$ cat config.mk
export PLATFORM = asap7
export DESIGN_NAME = tt_gate_eval_pipe_flat
export DESIGN_NICKNAME = d
export VERILOG_FILES = /design/src/rtl/tt_gate_eval_pipe_if.sv /design/src/rtl/tt_gate_eval_pipe.sv /design/src/flat_wrapper.sv
export SDC_FILE = /design/constraint.sdc
export NUM_CORES = 1
export LEC_CHECK = 0
export BUFFER_PORTS_ARGS = -buffer_cell BUFx3_ASAP7_75t_R
export CAP_MARGIN = 20
export CORE_AREA = 3 3 15.1 9.3
export CORNER = BC
export CTS_BUF_LIST = BUFx8_ASAP7_75t_R
export DETAILED_ROUTE_END_ITERATION = 7
export DIE_AREA = 0 0 18.1 12.3
export PLACE_DENSITY = 0.79
export SLEW_MARGIN = 10
export SYNTH_ARGS = -nofsm -noshare
export SYNTH_HDL_FRONTEND = slang
export SYNTH_SLANG_ARGS = --single-unit
export TNS_END_PERCENT = 30
$ cat constraint.sdc
# times in ps, capacitances in fF
create_clock -name clk -period 220 [get_ports clk]
set_input_delay 44 -clock clk [delete_from_list [all_inputs] [get_ports clk]]
set_output_delay 44 -clock clk [all_outputs]
set_load 5 [all_outputs]
$ cat src/rtl/tt_gate_eval_pipe_if.sv
// rtl/tt_gate_eval_pipe_if.sv - configuration and evaluation stream bundle for tt_gate_eval_pipe
// Purpose: groups the table-load handshake, the input vector stream, the result
//          stream and the ones counter into one bundle.
// Ports (signals):
//   cfg_start/cfg_valid/cfg_bit  table load control, driven by master
//   cfg_busy/cfg_done            load status, driven by slave
//   in_valid/in_vec/in_ready     input vector stream (master -> slave)
//   out_valid/out_bit/out_ready  result stream (slave -> master)
//   ones_cnt                     saturating count of accepted 1 results
// Modports: master = stimulus side, slave = evaluator side.

interface tt_gate_eval_pipe_if #(
   parameter int N_IN  = 4,
   parameter int CNT_W = 8
);
   logic              cfg_start;
   logic              cfg_valid;
   logic              cfg_bit;
   logic              cfg_busy;
   logic              cfg_done;
   logic              in_valid;
   logic              in_ready;
   logic [N_IN-1:0]   in_vec;
   logic              out_valid;
   logic              out_ready;
   logic              out_bit;
   logic [CNT_W-1:0]  ones_cnt;

   modport master (
      output cfg_start, cfg_valid, cfg_bit, in_valid, in_vec, out_ready,
      input  cfg_busy, cfg_done, in_ready, out_valid, out_bit, ones_cnt
   );

   modport slave (
      input  cfg_start, cfg_valid, cfg_bit, in_valid, in_vec, out_ready,
      output cfg_busy, cfg_done, in_ready, out_valid, out_bit, ones_cnt
   );
endinterface

$ cat src/rtl/tt_gate_eval_pipe.sv
// rtl/tt_gate_eval_pipe.sv - runtime-loadable N_IN-input truth-table evaluator with output FIFO
// Purpose: looks up in_vec in the active truth table at accept time and queues the
//          result in a DEPTH-entry FIFO; a serial loader fills a shadow table which
//          replaces the active table in a one-cycle COMMIT state.
// Ports:
//   clk    rising-edge clock
//   rst_n  asynchronous active-low reset
//   bus    tt_gate_eval_pipe_if.slave (cfg_*, in_*, out_*, ones_cnt)

module tt_gate_eval_pipe #(
   parameter int                    N_IN     = 4,
   parameter logic [(1<<N_IN)-1:0]  TT_RESET = 16'h4A32,
   parameter int                    DEPTH    = 2,
   parameter int                    CNT_W    = 8
) (
   input  logic                 clk,
   input  logic                 rst_n,
   tt_gate_eval_pipe_if.slave   bus
);
   localparam int TT_W = 1 << N_IN;
   localparam int PW   = (DEPTH > 1) ? $clog2(DEPTH) : 1;
   localparam int CW   = $clog2(DEPTH + 1);

   typedef enum logic [1:0] {S_RUN, S_LOAD, S_COMMIT} state_t;

   state_t              state, state_nxt;
   logic [TT_W-1:0]     active;
   logic [TT_W-1:0]     shadow, shadow_nxt;
   logic [N_IN-1:0]     bit_cnt, bit_cnt_nxt;
   logic                busy, commit;

   logic                mem [DEPTH];
   logic [PW-1:0]       wr_ptr, rd_ptr, wr_inc, rd_inc;
   logic [CW-1:0]       count, count_nxt;
   logic                out_valid_q, out_bit_q, head_nxt;
   logic [CNT_W-1:0]    ones_q;
   logic                push, pop, lookup, in_ready;

   // ---------------- table load FSM ----------------
   always_ff @(posedge clk or negedge rst_n) begin
      if (!rst_n) begin
         state   <= S_RUN;
         shadow  <= '0;
         bit_cnt <= '0;
         active  <= TT_RESET;
      end else begin
         state   <= state_nxt;
         shadow  <= shadow_nxt;
         bit_cnt <= bit_cnt_nxt;
         if (commit) active <= shadow;
      end
   end

   always_comb begin
      state_nxt   = state;
      shadow_nxt  = shadow;
      bit_cnt_nxt = bit_cnt;
      busy        = 1'b0;
      commit      = 1'b0;
      case (state)
         S_RUN: begin
            if (bus.cfg_start) begin
               state_nxt   = S_LOAD;
               shadow_nxt  = '0;
               bit_cnt_nxt = '0;
            end
         end
         S_LOAD: begin
            busy = 1'b1;
            // A restart wins over a data bit presented in the same cycle.
            if (bus.cfg_start) begin
               shadow_nxt  = '0;
               bit_cnt_nxt = '0;
            end else if (bus.cfg_valid) begin
               shadow_nxt[bit_cnt] = bus.cfg_bit;
               bit_cnt_nxt         = bit_cnt + 1'b1;
               if (bit_cnt == {N_IN{1'b1}}) state_nxt = S_COMMIT;
            end
         end
         S_COMMIT: begin
            busy      = 1'b1;
            commit    = 1'b1;
            state_nxt = S_RUN;
         end
         default: state_nxt = S_RUN;
      endcase
   end

   // ---------------- evaluation and output FIFO ----------------
   // The bit is looked up at accept time, so a vector accepted in the COMMIT
   // cycle still sees the old table (active updates on that edge).
   assign lookup   = active[bus.in_vec];
   assign pop      = out_valid_q & bus.out_ready;
   assign in_ready = (count < CW'(DEPTH)) | pop;
   assign push     = bus.in_valid & in_ready;
   assign wr_inc   = (wr_ptr == PW'(DEPTH - 1)) ? '0 : wr_ptr + 1'b1;
   assign rd_inc   = (rd_ptr == PW'(DEPTH - 1)) ? '0 : rd_ptr + 1'b1;

   // out_bit is a register holding the FIFO head; this computes the head after
   // the current cycle's push/pop so it is ready on the next edge.
   always_comb begin
      count_nxt = count;
      head_nxt  = out_bit_q;
      case ({push, pop})
         2'b10: begin
            count_nxt = count + 1'b1;
            if (count == '0) head_nxt = lookup;
         end
         2'b01: begin
            count_nxt = count - 1'b1;
            if (count > CW'(1)) head_nxt = mem[rd_inc];
         end
         2'b11: begin
            if (count > CW'(1)) head_nxt = mem[rd_inc];
            else                head_nxt = lookup;
         end
         default: ;
      endcase
   end

   always_ff @(posedge clk) begin
      if (push) mem[wr_ptr] <= lookup;
   end

   always_ff @(posedge clk or negedge rst_n) begin
      if (!rst_n) begin
         wr_ptr      <= '0;
         rd_ptr      <= '0;
         count       <= '0;
         out_valid_q <= 1'b0;
         out_bit_q   <= 1'b0;
         ones_q      <= '0;
      end else begin
         if (push) wr_ptr <= wr_inc;
         if (pop)  rd_ptr <= rd_inc;
         count       <= count_nxt;
         out_valid_q <= (count_nxt != '0);
         out_bit_q   <= head_nxt;
         if (push && lookup && (ones_q != {CNT_W{1'b1}})) ones_q <= ones_q + 1'b1;
      end
   end

   assign bus.cfg_busy  = busy;
   assign bus.cfg_done  = commit;
   assign bus.in_ready  = in_ready;
   assign bus.out_valid = out_valid_q;
   assign bus.out_bit   = out_bit_q;
   assign bus.ones_cnt  = ones_q;
endmodule
$ cat src/flat_wrapper.sv
// flat-port wrapper written by rule: the top's interface ports become plain ports
module tt_gate_eval_pipe_flat 
#(
   parameter int                    N_IN     = 4,
   parameter logic [(1<<N_IN)-1:0]  TT_RESET = 16'h4A32,
   parameter int                    DEPTH    = 2,
   parameter int                    CNT_W    = 8
)
  (clk, rst_n, bus_cfg_start, bus_cfg_valid, bus_cfg_bit, bus_in_valid, bus_in_vec, bus_out_ready, bus_cfg_busy, bus_cfg_done, bus_in_ready, bus_out_valid, bus_out_bit, bus_ones_cnt);
  tt_gate_eval_pipe_if #(.N_IN(N_IN), .CNT_W(CNT_W)) bus_i ();
  input  logic clk;
  input  logic rst_n;
  input wire logic [$bits(bus_i.cfg_start)-1:0] bus_cfg_start;
  input wire logic [$bits(bus_i.cfg_valid)-1:0] bus_cfg_valid;
  input wire logic [$bits(bus_i.cfg_bit)-1:0] bus_cfg_bit;
  input wire logic [$bits(bus_i.in_valid)-1:0] bus_in_valid;
  input wire logic [$bits(bus_i.in_vec)-1:0] bus_in_vec;
  input wire logic [$bits(bus_i.out_ready)-1:0] bus_out_ready;
  output wire logic [$bits(bus_i.cfg_busy)-1:0] bus_cfg_busy;
  output wire logic [$bits(bus_i.cfg_done)-1:0] bus_cfg_done;
  output wire logic [$bits(bus_i.in_ready)-1:0] bus_in_ready;
  output wire logic [$bits(bus_i.out_valid)-1:0] bus_out_valid;
  output wire logic [$bits(bus_i.out_bit)-1:0] bus_out_bit;
  output wire logic [$bits(bus_i.ones_cnt)-1:0] bus_ones_cnt;
  assign bus_i.cfg_start = bus_cfg_start;
  assign bus_i.cfg_valid = bus_cfg_valid;
  assign bus_i.cfg_bit = bus_cfg_bit;
  assign bus_i.in_valid = bus_in_valid;
  assign bus_i.in_vec = bus_in_vec;
  assign bus_i.out_ready = bus_out_ready;
  assign bus_cfg_busy = bus_i.cfg_busy;
  assign bus_cfg_done = bus_i.cfg_done;
  assign bus_in_ready = bus_i.in_ready;
  assign bus_out_valid = bus_i.out_valid;
  assign bus_out_bit = bus_i.out_bit;
  assign bus_ones_cnt = bus_i.ones_cnt;
  tt_gate_eval_pipe #(.N_IN(N_IN), .TT_RESET(TT_RESET), .DEPTH(DEPTH), .CNT_W(CNT_W)) u_core (.clk(clk), .rst_n(rst_n), .bus(bus_i));
endmodule
==> results.toml, run 1 <==
[timing]
slew_headroom_pct = 56.2
skew_ps = 2.51
setup_tns_ps = 0
finalSetupViolCount = 0
max_clock_freq_ghz = 4.86
slew_violations = 0
worst_hold_slack_ps = 17.8
worst_slew_pin_slew_ps = 140
fin_crit_ps = 206
rsz0062_at_grt = "false"
setup_ws_ps = 14.4
hold_viol_final = 0
period_share_pct = 93.4

[global_routing]
grt_usage_pct = 4.04
grt_overflow = 0
use_m2_pct = 8.83
gr-usage-m3_pct = 7.79
busiest_layer = "M2"
grt_first_pass_wirelength_mm = 1.19
m4_usage_pct = 1.62
grt_max_degree = 53
grt_pass1_vias = 2524

[worst_setup_path]
crit_end = "bus_cfg_done"
r2r_setup_slack_ps = 22
worstPathArrival_ps = 162
cp-start-kind = "flop"
reg2reg_to = "u_core.bus.ones_cnt[5]"
worstSetupEndpointType = "output port"
r2r-start = "u_core.bus.ones_cnt[3]"
crit_fanout = 14
startpoint = "u_core.state[1]"
path_class = "flop to output port"
rr_worst_depth = 6
required_ps = 176

[synth]
synth_area_sq_um = 41.9
synth_cell_types = 30
syn-mean-instance-area_sq_um = 0.146
yosysWarnings = 1
postSynthCellCount = 288
ys_ff_latch = 54
ys_seq_area_share_pct = 48.4

[clock_tree]
clk_pin_slew_ps = 14
htree_levels = 2
cts_tree = "done"
numCtsBuffers = 5
ctsHoldBuffers = 0
cts.sinks = 54
clockRootBuffer = "BUFx8"
post_cts_resized = 0
clk_latency_ps = 38
cts_setup_buffers = 0
clockBufferDepth = 2

[placement]
place_area_sq_um = 46.7
place_hpwl_microns = 558
place_ws_ps = 13.0
numPortBuffers = 23
globalplace.congestion = 0.518

[hold_path]
min_path_type = "primary input to async pin"

[floorplan]
dieArea_sq_um = 223
start_util_pct = 58.6
die_h_microns = 12.3
die_w_microns = 18.1
ioPinCount = 24
core-area_sq_um = 71.5
rows = 22

[pwr]
power.density_nw_per_um2 = 21000
finalPower_mw = 1.01
ir_worst_vdd_uv = 8740
p_leak_nw = 24.0

[detailed_routing]
drc_errors = 0
vias = 2760
avgRoutedWirePerCell_microns = 1.78
dr.pass1.iters = 3
routed_wl_microns = 727
ant_nets = 0
routed_via_density = 6.76
drt-initial-drc-count = 73

[layout]
fin_area_sq_um = 48.1
diodes = 0
syn_to_final_growth_pct = 14.6
fin_nets = 374
fillCellCount = 407
drive_gt1_share_pct = 22.5

[run]
drv_cap = 0

[run_status]
outcome = "complete, no violations"
## power by group
part           switching, mW  internal (mW)  leakage, nW
Combinational          0.198          0.179         17.2
Clock                  0.120          0.126        0.962
Sequential            0.0518          0.336         5.85
Total                  0.370          0.641         24.0
## routing by layer
metal / vias to the layer above / wire length (microns)
M1: 1071 / -
M2: 1536 / 284
M3: 135 / 349
M4: 18 / 67
M5: 0 / 26
M6: 0 / 0
M7: - / 0
## worst max-delay path: stages (launching register included)
cell and delay, ps:
DFFASRHQNx1 46, INVx1 11, BUFx3 23, NAND2x1 16, INVx1 7, BUFx3 17
## synthesized netlist by cell type, drive strengths merged
library cell	n	area (sq um)
OR4	1	0.102
OA21	7	0.714
DFFASRHQN	52	19.7
TIEHI	1	0.0437
AOI211	1	0.175
INV	29	1.30
OR3	5	0.437
AO22	2	0.262
AND4	3	0.306
XOR2	1	0.160
XNOR2	8	1.31
AO32	6	0.700
AND3	21	1.84
AND2	27	2.36
OR2	1	0.0875
NOR2	8	0.700
AO21	47	4.11
OAI22	1	0.146
AOI21	29	3.38
AND5	1	0.117
NAND3	1	0.160
AO221	2	0.292
OAI21	4	0.467
BUF	14	1.24
NAND2	14	1.22
DFFHQN	2	0.583
## state kept, by name, indices dropped and copies added, names as in the netlist
signal and flops:
u_core.count 2, u_core.shadow 16, u_core.state 2, u_core.bus.out_valid 1, u_core.bus.ones_cnt 8, u_core.active 16, u_core.wr_ptr 1, u_core.mem 2
u_core.bit_cnt 4, u_core.bus.out_bit 1, u_core.rd_ptr 1
## stage by stage
step                std cells  util (%)
floorplan                 339         -
global placement          398      65.3
detailed placement        398      65.3
CTS                       406      67.0
global route              408      67.2
finish                    408      67.2
## how the worst min path moves through the flow
| stage | start | to | slack [ps] | cells after the start |
|---|---|---|---|---|
| 6_report | rst_n | u_core.bus.out_bit | 18 | 1 |
| 5_1_grt | bus_cfg_valid | u_core.state[1] | 18 | 2 |
| 4_1_cts | bus_cfg_valid | u_core.state[1] | 18 | 2 |
| 3_5_place_dp | u_core.active[0] | u_core.active[0] | 40 | 1 |
| 3_3_place_gp | u_core.active[9] | u_core.active[9] | 40 | 1 |
| 2_1_floorplan | rst_n | u_core.active[11] | 18 | 0 |
## layout by cell type, fill, tap and decap left out
cell type	Yosys	layout
OR4x1	1	1
NAND3x1	1	1
TIEHIx1	1	52
DFFHQNx1	2	2
XNOR2x2	6	6
NAND2x1	14	14
AND4x1	3	3
OA21x2	7	7
XOR2x2	1	1
NOR2x1	8	8
BUFx3	5	31
OAI22x1	1	1
OR2x2	1	1
AO21x1	47	47
INVx1	27	28
AOI211x1	1	1
AND5x1	1	1
AOI21x1	29	29
BUFx8	0	6
OR3x1	5	5
AO22x1	2	2
AND2x2	27	27
XNOR2x1	2	2
AND3x1	21	21
DFFASRHQNx1	52	52
AO221x1	2	2
OAI21x1	4	4
INVx2	2	3
AO32x1	6	6
## area by class of cell
| type | instances | area, sq um | share of cell area [%] |
|---|---|---|---|
| clock buffers | 6 | 1.05 | 2.18 |
| clock inverters | 2 | 0.102 | 0.212 |
| inverters | 29 | 1.30 | 2.70 |
| multi-input cells | 190 | 19.1 | 39.6 |
| flip-flops and latches | 54 | 20.3 | 42.2 |
| well taps | 44 | 1.28 | 2.67 |
| tie cells | 52 | 2.27 | 4.73 |
| repair buffers | 31 | 2.71 | 5.64 |
## cells by family after synthesis
kind of cell              synth area share (%)
xor gates and xnor gates                  3.51
DFF                                       48.4
buffers and inverters                     6.05
AOI/OAI and AO/OA                         24.4
and+or+nand+nor                           17.5
other                                    0.104
No activity file was read; power rests on OpenSTA's default activity.
==> run 2: changes to the inputs <==
Settings changed: BUFFER_PORTS_ARGS -buffer_cell BUFx3_ASAP7_75t_R to -buffer_cell BUFx2_ASAP7_75t_R.
==> results.toml, run 2 (synthesis gave the netlist of run 1 again) <==
[layout]
final_util_pct = 67.0
mostFrequentLayoutCells = "52 x DFFASRHQNx1, 52 x TIEHIx1, 47 x AO21x1"
multi_input_area_sq_um = 19.1
seq_area_sq_um = 20.3
syn_to_final_growth_pct = 14.4
drive_gt1_share_pct = 23.2
fin_nets = 376
fillCellCount = 353
diodes = 0
fin_area_sq_um = 48.0
final_cells = 410

[worst_setup_path]
required_ps = 176
worstPathArrival_ps = 166
crit_fanout = 14
r2r-start = "u_core.bus.ones_cnt[3]"
worstSetupEndpointType = "output port"
startpoint = "u_core.state[1]"
cp-start-kind = "flop"
reg2reg_to = "u_core.bus.ones_cnt[5]"
rr_worst_depth = 6
crit_end = "bus_cfg_done"
path_class = "flop to output port"
r2r_setup_slack_ps = 22

[timing]
setup_ws_ps = 9.87
worst_slew_pin_slew_ps = 100
hold_viol_final = 0
skew_ps = 2.98
period_share_pct = 95.5
slew_headroom_pct = 68.7
max_clock_freq_ghz = 4.76
worst_hold_slack_ps = 19.4
finalSetupViolCount = 0
rsz0062_at_grt = "false"
fin_crit_ps = 210
slew_violations = 0
setup_tns_ps = 0

[pwr]
p_leak_nw = 23.5
p_switching_mw = 0.371
power_frac_seq_pct = 38.6
clkPwrFrac_pct = 25.0
power.density_nw_per_um2 = 20900
p_comb_share_pct = 36.4
ir_worst_vdd_uv = 8790
p_sw_share_pct = 37.0
p_int_mw = 0.631
finalPower_mw = 1.00

[floorplan]
ioPinCount = 24
die_h_microns = 12.3
dieArea_sq_um = 223
start_util_pct = 58.6
core-area_sq_um = 71.5
rows = 22
die_w_microns = 18.1

[detailed_routing]
drc_errors = 0
vias = 2803
routed_wl_microns = 738
routed_via_density = 6.84
dr.pass1.iters = 2
drt-initial-drc-count = 79
avgRoutedWirePerCell_microns = 1.80
ant_nets = 0

[clock_tree]
cts.sinks = 54
clockRootBuffer = "BUFx8"
clk_pin_slew_ps = 14
htree_levels = 2
cts_tree = "done"
clk_latency_ps = 38
clockBufferDepth = 2
numCtsBuffers = 5
ctsHoldBuffers = 0
post_cts_resized = 0
cts_setup_buffers = 0

[run]
drv_cap = 0

[global_routing]
grt_first_pass_wirelength_mm = 1.22
grt_overflow = 0
grt_usage_pct = 4.15
grt_pass1_vias = 2545
grt_max_degree = 29

[placement]
placed_cells = 400
numPortBuffers = 23
place_area_sq_um = 46.6
place_ws_ps = 8.72
place_hpwl_microns = 571
globalplace.congestion = 0.522

[run_status]
outcome = "complete, no violations"

[hold_path]
min_path_type = "primary input to async pin"
==> run 2: cell types whose count changed in the layout (fill, tap and decap cells not counted) <==
| cell | change |
|---|---|
| INVx2 | -1 |
| INVx1 | -1 |
| BUFx2 | +23 |
| BUFx3 | -21 |
| INVx3 | +2 |
==> run 2: layout make-up <==
class	instances	area share, %
Tap cell	44	2.68
Clock inverter	2	0.304
Inverter	29	2.71
Multi-Input combinational cell	190	39.7
Tie cell	52	4.74
Clock buffer	6	2.19
Sequential cell	54	42.3
Timing Repair Buffer	33	5.32
==> run 2: routing by layer <==
layer | vias to the layer above | track usage (%) | routed length (microns)
M5 | 0 | 1.14 | 21
M2 | 1564 | 9.41 | 287
M3 | 143 | 8.02 | 358
M1 | 1077 | - | -
M6 | 0 | 0 | 0
M7 | - | 0 | 0
M4 | 19 | 1.57 | 70
==> run 2: how the worst min path moves through the flow <==
stage          depth (start not counted)                endpoint  slack, ps
2_1_floorplan                          0       u_core.active[11]         18
3_5_place_dp                           1        u_core.active[1]         39
6_report                               1  u_core.bus.ones_cnt[2]         19
3_3_place_gp                           1        u_core.active[9]         40
5_1_grt                                1  u_core.bus.ones_cnt[2]         20
4_1_cts                                1  u_core.bus.ones_cnt[2]         21
==> run 2: critical path: stages (launching register included) <==
cell         delay, ps
DFFASRHQNx1         49
INVx1               11
BUFx3               23
NAND2x1             16
INVx1                7
BUFx2               19
==> run 2: power groups by stage <==
stage | clock network (mW) | logic, mW | registers [mW]
final | 0.250 | 0.365 | 0.387
after global routing | 0.262 | 0.383 | 0.392
after CTS | 0.252 | 0.369 | 0.388
after detailed placement | 0 | 0.367 | 0.395
after global placement | 0 | 0.362 | 0.392
after floorplan | 0 | 0.298 | 0.392
==> run 3: changes to the inputs <==
Settings changed: PLACE_DENSITY 0.79 to not set, PLACE_DENSITY_LB_ADDON set to 0.3.
==> results.toml, run 3 (synthesis gave the netlist of run 1 again) <==
[floorplan]
die_h_microns = 12.3
start_util_pct = 58.6
rows = 22
ioPinCount = 24
dieArea_sq_um = 223
core-area_sq_um = 71.5
die_w_microns = 18.1

[layout]
drive_gt1_share_pct = 22.7
seq_area_sq_um = 20.3
final_cells = 409
diodes = 0
mostFrequentLayoutCells = "52 x DFFASRHQNx1, 52 x TIEHIx1, 47 x AO21x1"
syn_to_final_growth_pct = 14.1
fillCellCount = 368
multi_input_area_sq_um = 19.1
fin_nets = 375
fin_area_sq_um = 47.9

[clock_tree]
clk_pin_slew_ps = 14
clk_latency_ps = 38
numCtsBuffers = 5
cts.sinks = 54
htree_levels = 2
ctsHoldBuffers = 0
clockBufferDepth = 2
cts_tree = "done"
clockRootBuffer = "BUFx8"

[placement]
numPortBuffers = 23
globalplace.congestion = 0.513
placed_cells = 400
place_hpwl_microns = 576
place_area_sq_um = 46.6

[detailed_routing]
route.m4.wl_microns = 67
routed_via_density = 6.88
wl_m3_microns = 360
avgRoutedWirePerCell_microns = 1.79
dr.pass1.iters = 2
ant_nets = 0
routed_wl_microns = 733
drc_errors = 0
drt-initial-drc-count = 47
m2_length_microns = 280
vias = 2812

[global_routing]
grt_pass1_vias = 2524
grt_max_degree = 31
grt_overflow = 0
grt_usage_pct = 4.12
grt_first_pass_wirelength_mm = 1.21

[timing]
skew_ps = 2.06
hold_viol_final = 0
setup_tns_ps = 0
slew_violations = 0
slew_headroom_pct = 64.0
worst_hold_slack_ps = 18.2
rsz0062_at_grt = "false"
fin_crit_ps = 213
finalSetupViolCount = 0
period_share_pct = 96.8
max_clock_freq_ghz = 4.70
worst_slew_pin_slew_ps = 115

[worst_setup_path]
crit_fanout = 14
path_class = "flop to output port"
worstSetupEndpointType = "output port"
worst-path-buf-inv = 4
required_ps = 176
crit_path_frequent_cell = "INVx1"
cp_slowest_cell = "DFFASRHQNx1"
r2r_setup_slack_ps = 22
slowest_delay_ps = 52
cp-start-kind = "flop"
worstPathArrival_ps = 169
cp_top_family = "buffers and inverters"
crit_chain = "INVx1 -> BUFx4f -> NAND2x1 -> INVx1 -> BUFx2"

[pwr]
p_leak_nw = 23.4
p_sw_share_pct = 36.9
p_int_mw = 0.629
power.density_nw_per_um2 = 20800
ir_worst_vdd_uv = 8700
power_frac_seq_pct = 38.9
p_comb_share_pct = 36.7
clkPwrFrac_pct = 24.5
p_switching_mw = 0.368

[run]
drv_cap = 0

[hold_path]
min_path_type = "primary input to async pin"

[run_status]
outcome = "complete, no violations"
## run 3: cell types whose count changed in the layout (fill, tap and decap cells not counted), sizes merged
cell | before | now
BUF | 39 | 38
## run 3: area by class of cell
cell class / count / share of cell area (%)
Tie cell: 52 / 4.75
Multi-Input combinational cell: 190 / 39.8
Clock inverter: 2 / 0.213
Inverter: 29 / 2.71
Clock buffer: 6 / 2.19
Tap cell: 44 / 2.68
Timing Repair Buffer: 32 / 5.21
Sequential cell: 54 / 42.4
## run 3: power groups by stage
stage,Sequential (mW),Combinational (mW),Clock [mW]
after floorplan,0.392,0.298,0
after global placement,0.392,0.362,0
after detailed placement,0.395,0.368,0
after CTS,0.389,0.369,0.247
after global routing,0.392,0.384,0.258
final,0.388,0.366,0.244
## run 3: worst reg2reg max path: stages, from the launching register on
cell and delay, ps:
DFFASRHQNx1 51, OR4x1 33, OR3x1 24, OR3x1 21, AND2x2 20, AND4x1 16, XNOR2x2 20
## run 3: per-stage QoR
stage          setup slack (ps)  util, %  power (mW)
2_1_floorplan              24.1        -       0.690
3_3_place_gp               10.6     65.1       0.755
3_5_place_dp               6.67     65.1       0.764
4_1_cts                    2.40     66.7        1.01
5_1_grt                  0.0449     66.9        1.03
6_report                   7.04     66.9       0.997
## run 3: path summary, 6_finish.rpt
check                      cells past startpoint                      to                   start
max                                            5            bus_cfg_done         u_core.state[1]
min                                            1  u_core.bus.ones_cnt[3]                   rst_n
max reg2reg                                    6  u_core.bus.ones_cnt[5]  u_core.bus.ones_cnt[3]
min reg2reg                                    1        u_core.active[9]        u_core.active[9]
max in group asynchronous                      2         u_core.state[0]                   rst_n
min in group clk                               2         u_core.state[1]           bus_cfg_valid
## run 3: repair_timing
action / 4_1_cts / 5_1_grt
endpoints found under the hold margin: 0 / 0
setup buffers: 0 / 1
resized for setup: 0 / 1
setup endpoints to repair: 0 / 1
## run 3: layer usage
metal  global-route usage [%]  vias up  share of wire [%]
M2                       9.20     1575                 38
M6                          0        0                  0
M1                          -     1074                  -
M7                          0        -                  0
M4                       1.67       18                9.1
M5                       1.34        0                3.4
M3                       7.85      145                 49
